<file path="config.mk">
export PLATFORM = asap7
export DESIGN_NAME = sp_ram_param
export DESIGN_NICKNAME = d
export VERILOG_FILES = /design/src/rtl/sp_ram_param.sv
export SDC_FILE = /design/constraint.sdc
export NUM_CORES = 2
export LEC_CHECK = 0
export BUFFER_PORTS_ARGS = -buffer_cell BUFx2_ASAP7_75t_R
export CORE_MARGIN = 1
export CORE_UTILIZATION = 45
export CORNER = TC
export CTS_CLUSTER_SIZE = 16
export DETAILED_ROUTE_END_ITERATION = 10
export GPL_TIMING_DRIVEN = 0
export PLACE_DENSITY = 0.73
export RECOVER_POWER = 100
export SLEW_MARGIN = 20
export SYNTH_ARGS = -nofsm -noshare
export SYNTH_HDL_FRONTEND = slang
export SYNTH_SLANG_ARGS = --single-unit
</file>
<file path="constraint.sdc">
# times in ps, capacitances in fF
create_clock -name clk -period 1147 [get_ports clk]
set_input_delay 229.4 -clock clk [delete_from_list [all_inputs] [get_ports clk]]
set_output_delay 229.4 -clock clk [all_outputs]
set_load 5 [all_outputs]
</file>
<file path="src/rtl/sp_ram_param.sv">
// Parametrised single-port synchronous RAM with byte-lane writes,
// selectable read latency / write mode and a hardware clear engine
// that zeroes the whole array one word per cycle.
module sp_ram_param #(
    parameter int DATA_W     = 18,
    parameter int ADDR_W     = 7,
    parameter int BYTE_W     = 9,
    parameter int READ_MODE  = 0,
    parameter int WRITE_MODE = 0,
    parameter int CLR_ON_RST = 1
) (
    input  logic                     clk,
    input  logic                     reset,
    input  logic                     ce,
    input  logic                     oce,
    input  logic                     wre,
    input  logic [ADDR_W-1:0]        ad,
    input  logic [DATA_W-1:0]        din,
    input  logic [DATA_W/BYTE_W-1:0] be,
    input  logic                     clr_req,
    output logic [DATA_W-1:0]        dout,
    output logic                     busy
);

    localparam int DEPTH = 2 ** ADDR_W;
    localparam int NBE   = DATA_W / BYTE_W;

    typedef enum logic {
        ST_IDLE,
        ST_CLEAR
    } state_t;

    // Reject configurations the lane logic and write-mode mux cannot express.
    generate
        if ((DATA_W % BYTE_W) != 0 || WRITE_MODE > 2) begin : g_bad_params
            $error("sp_ram_param: DATA_W must be a multiple of BYTE_W and WRITE_MODE must be 0..2");
        end
    endgenerate

    logic [DATA_W-1:0] r_mem [DEPTH];
    state_t            r_state;
    logic [ADDR_W-1:0] r_cnt;
    logic              r_busy;
    logic [DATA_W-1:0] r_s1;
    logic [DATA_W-1:0] r_s2;

    logic [DATA_W-1:0] w_old;
    logic [DATA_W-1:0] w_merged;
    logic              w_access;
    logic              w_write;

    // User accesses are only honoured out of reset and while the sweep is idle.
    assign w_old    = r_mem[ad];
    assign w_access = !reset && (r_state == ST_IDLE) && ce;
    assign w_write  = w_access && wre;

    // Merge enabled byte lanes of din over the currently stored word.
    always_comb begin
        // NOTE: default assignment first so every path drives w_merged and no latch is inferred.
        w_merged = w_old;
        for (int i = 0; i < NBE; i++) begin
            if (be[i]) begin
                w_merged[i*BYTE_W +: BYTE_W] = din[i*BYTE_W +: BYTE_W];
            end
        end
    end

    // Clear-engine FSM: sweep counter and registered busy flag.
    always_ff @(posedge clk) begin
        // NOTE: non-blocking assignments in clocked blocks so every register samples pre-edge values.
        if (reset) begin
            r_state <= (CLR_ON_RST != 0) ? ST_CLEAR : ST_IDLE;
            r_cnt   <= '0;
            r_busy  <= (CLR_ON_RST != 0);
        end else begin
            case (r_state)
                ST_IDLE: begin
                    if (clr_req) begin
                        r_state <= ST_CLEAR;
                        r_cnt   <= '0;
                        r_busy  <= 1'b1;
                    end
                end
                ST_CLEAR: begin
                    if (r_cnt == ADDR_W'(DEPTH - 1)) begin
                        r_state <= ST_IDLE;
                        r_cnt   <= '0;
                        r_busy  <= 1'b0;
                    end else begin
                        r_cnt <= r_cnt + ADDR_W'(1);
                    end
                end
                default: begin
                    r_state <= ST_IDLE;
                    r_cnt   <= '0;
                    r_busy  <= 1'b0;
                end
            endcase
        end
    end

    // Array write port: sweep zeroes mem[cnt], otherwise the merged user word.
    always_ff @(posedge clk) begin
        // NOTE: the array has no reset branch so it maps onto block RAM; the clear engine zeroes it instead.
        if (!reset && r_state == ST_CLEAR) begin
            r_mem[r_cnt] <= '0;
        end else if (w_write) begin
            r_mem[ad] <= w_merged;
        end
    end

    // Stage-1 data register: read data, or per WRITE_MODE on a write.
    always_ff @(posedge clk) begin
        if (reset) begin
            r_s1 <= '0;
        end else if (w_access) begin
            if (!wre) begin
                r_s1 <= w_old;
            end else if (WRITE_MODE == 1) begin
                r_s1 <= w_merged;
            end else if (WRITE_MODE == 2) begin
                r_s1 <= w_old;
            end
        end
    end

    // Stage-2 output register: advances on oce regardless of sweep or ce.
    always_ff @(posedge clk) begin
        if (reset) begin
            r_s2 <= '0;
        end else if (oce) begin
            r_s2 <= r_s1;
        end
    end

    assign dout = (READ_MODE == 1) ? r_s2 : r_s1;
    assign busy = r_busy;

endmodule

</file>
==> metrics.txt <==
status=finished clean; Area growth syn-to-layout=5.99%; number of global-route vias before repair=104076; CTS tree=built; part of the Yosys area used for sequential elements=43.2%; Post-layout nets=12485; WP buf/inv=7; final count of pins violating max slew=0; DRC violation total after the first TritonRoute iteration=5341; WP data arrival=998 ps; input/output buffers=46; type of the most critical hold path=flip-flop to flip-flop; H-tree Lvls=4; setup repair after global routing missed its margin=no; Avg Synthesized Cell Area=0.129 µm²; Max stage delay on crit path=83 ps; net count after synthesis=12266; required time at the endpoint of the critical path=1266 ps; Max Fclk=1.14 GHz; Primary FF master, synth=DFFHQNx1; wl on M2=18100 µm; global-route wire length before repair=101000 µm; HPWL after DPL=56600 µm; overall die height=61.1 µm; Resized cells post-CTS=0; Final Hold Vio Count=0; Total Routed Length=83200 µm; Synth area leader=DFFHQNx1; proportion of layout cells with a drive suffix above 1=24.9%; compound-gate portion of the synthesized area=25.9%; number of synthesized register bits=2331; die area=3730 µm²; via count of the routed design=142321; time the worst path needs with I/O delays and setup=878 ps; actual slew at the worst max-slew pin=215 ps; placeable core region=3480 µm²; most frequent cells after synthesis=AO21x1, DFFHQNx1, NOR2x1; Post-CTS Setup Repair Bufs=0; sort of element at the start of the critical path=input port; Finish-stage setup viols=0; GP Congestion=0.876; leading cell type by number of instances after synthesis=AO21x1; area of all sequential standard cells=680 µm²; main combinational cell family by area after synthesis=compound AO/OA/AOI/OAI gates; average via count per standard cell=10.9; number of buffers added to fix hold violations after cts=0; CP max stage cell=BUFx2; remaining max-slew budget at the tightest pin=32.9%; library cells used by synthesis=41; leakage power=1600 nW; hold slack=71.4 ps; insertion delay to the later sink of the worst-skew pair=143 ps; max-cap check violation count=0; starting utilization of the core area=45.2%; Ports=52; path type of the worst setup path=input port to flip-flop; number of instances in the synthesized netlist=12233; period utilization=76.6%; total number of yosys warnings=1; area share of the leading cell type in the synthesized netlist=43.2%; area of combinational cells with multiple inputs=772 µm²; chain of cells forming the critical path=BUFx2 > BUFx2 > BUFx2 > BUFx2 > BUFx2 > AND2x2 > AO21x1 > AOI21x1 > OA211x2 > OR3x1 > OA211x2 > BUFx2 > BUFx2 > AO21x1; xor-xnor portion of the synthesized cell area=0.0102%; drt pass-1 iters=6; global route overflow=0; CP max FO=10; count of inserted antenna diode cells=0; post-route setup TNS=0 ps; CP delay by family, top=buffers and inverters; CTS buffer count=171; clk root buf=BUFx16f; sum of M3 wire segment lengths after detailed routing=31400 µm; Filler Cell Count=17190; Clock Skew=22.1 ps; Cell Pwr Density=3300 nW/µm²; Num Clock Sinks=2331; largest net degree at the start of global routing=17; worst vdd ir=0.00176 V; largest cells by area after synthesis=DFFHQNx1, AO21x1, NOR2x1, OA211x2, NAND2x1; area fraction in and, or, nand and nor cells after synthesis=23.2%; fraction of synthesis flops using an asynchronous set or reset pin=0%; post-CTS clock slew at the launch and capture registers of the worst setup and hold paths=14 ps; post-detailed-route count of antenna-violating nets=0; DR WL M4=21200 µm; routed len/inst=6.34 µm; area share of fa/ha/maj cells after synthesis=0%; row cnt=218; Chip Width=61.1 µm; Top cell by count, worst path=BUFx2; kind of end point of the critical path=flip-flop; DRC violation count after routing=0; buffer depth of the longest clock path=4; summed instance area of the synthesized netlist=1570 µm²; total routing usage reported by global routing=25.2%
-- final timing paths --
kind,start,depth (start not counted),slack [ps],end
max,ad[0],14,269,r_mem[93][16]$_DFFE_PP_
min reg2reg,r_mem[63][13]$_DFFE_PP_,2,71,r_mem[63][13]$_DFFE_PP_
min,r_mem[63][13]$_DFFE_PP_,2,71,r_mem[63][13]$_DFFE_PP_
max reg2reg,r_state$_SDFF_PP1_,12,571,r_mem[38][12]$_DFFE_PP_
-- sequential cells by signal, indices dropped and copies added, names as in the netlist --
register,cells
busy,1
dout,18
r_cnt,7
r_mem,2304
r_state,1
-- stage by stage --
step / instance area [µm²] / util, % / power (mW) / cells / setup WS (ps)
after floorplan: 1570 / - / 2.91 / 12233 / 557
after global placement: 1590 / 45.9 / 3.12 / 12935 / 236
after detailed placement: 1590 / 45.9 / 3.12 / 12935 / 231
after CTS: 1670 / 48.0 / 5.39 / 13114 / 382
after global routing: 1670 / 47.9 / 5.48 / 13114 / 308
final: 1670 / 47.9 / 5.51 / 13114 / 269
-- power by group --
part / internal [mW] / switching [mW] / total, mW
registers: 2.49 / 0.0371 / 2.53
clock network: 1.46 / 0.939 / 2.40
logic: 0.186 / 0.387 / 0.574
total: 4.14 / 1.36 / 5.51
-- cell usage in the layout (no fill, tap or decap), types with 5 or more instances in the layout --
| cell | instances |
|---|---|
| AND2x2 | 437 |
| AND3x1 | 44 |
| AND4x1 | 24 |
| AO21x1 | 2722 |
| AO221x1 | 43 |
| AO31x2 | 10 |
| AO32x1 | 23 |
| AO33x2 | 63 |
| AOI211x1 | 163 |
| AOI21x1 | 46 |
| BUFx16f | 17 |
| BUFx2 | 989 |
| BUFx24 | 156 |
| BUFx3 | 257 |
| BUFx4f | 5 |
| BUFx6f | 10 |
| DFFHQNx1 | 2331 |
| INVx1 | 546 |
| INVx8 | 5 |
| NAND2x1 | 757 |
| NAND2x2 | 5 |
| NOR2x1 | 2314 |
| NOR2x2 | 32 |
| OA211x2 | 702 |
| OA21x2 | 60 |
| OA221x2 | 18 |
| OA22x2 | 7 |
| OA33x2 | 44 |
| OAI21x1 | 100 |
| OAI22x1 | 12 |
| OR2x2 | 274 |
| OR3x1 | 89 |
| OR4x1 | 131 |
| OR5x1 | 5 |
-- per-layer routing --
layer  track usage, %  vias to the layer above  part of all wire, %
M7              0.195                        -                 0.21
M6               1.55                       84                  2.4
M5               17.8                     1485                   12
M4               24.6                     6004                   26
M3               41.4                    20566                   38
M2               42.6                    72924                   22
M1                  -                    41258                    -
-- kinds of logic (layout without fill, tap and decap cells) --
| logic type | after synthesis | in the layout |
|---|---|---|
| and+or+nand+nor | 4115 | 4115 |
| xor gates and xnor gates | 1 | 1 |
| buffers and inverters | 1764 | 1989 |
| DFF | 2331 | 2331 |
| AOI/OAI and AO/OA | 4022 | 4022 |
-- worst reg2reg max path: cells and delay by family, from the launching register on --
family | cells | stage delay (ps)
compound gates | 2 | 61
simple gates | 4 | 178
buf+inv | 6 | 272
flops | 1 | 49
-- final cells by class --
| type | count | area share (%) |
|---|---|---|
| multi-input cells | 8138 | 46.3 |
| flip-flops and latches | 2331 | 40.8 |
| plain buffers | 1216 | 5.61 |
| clock buffers | 173 | 4.42 |
| inverters | 548 | 1.44 |
| well taps | 656 | 1.15 |
| repair buffers | 46 | 0.201 |
| clock inverters | 6 | 0.0665 |
Power figures use the tool's default switching activity.
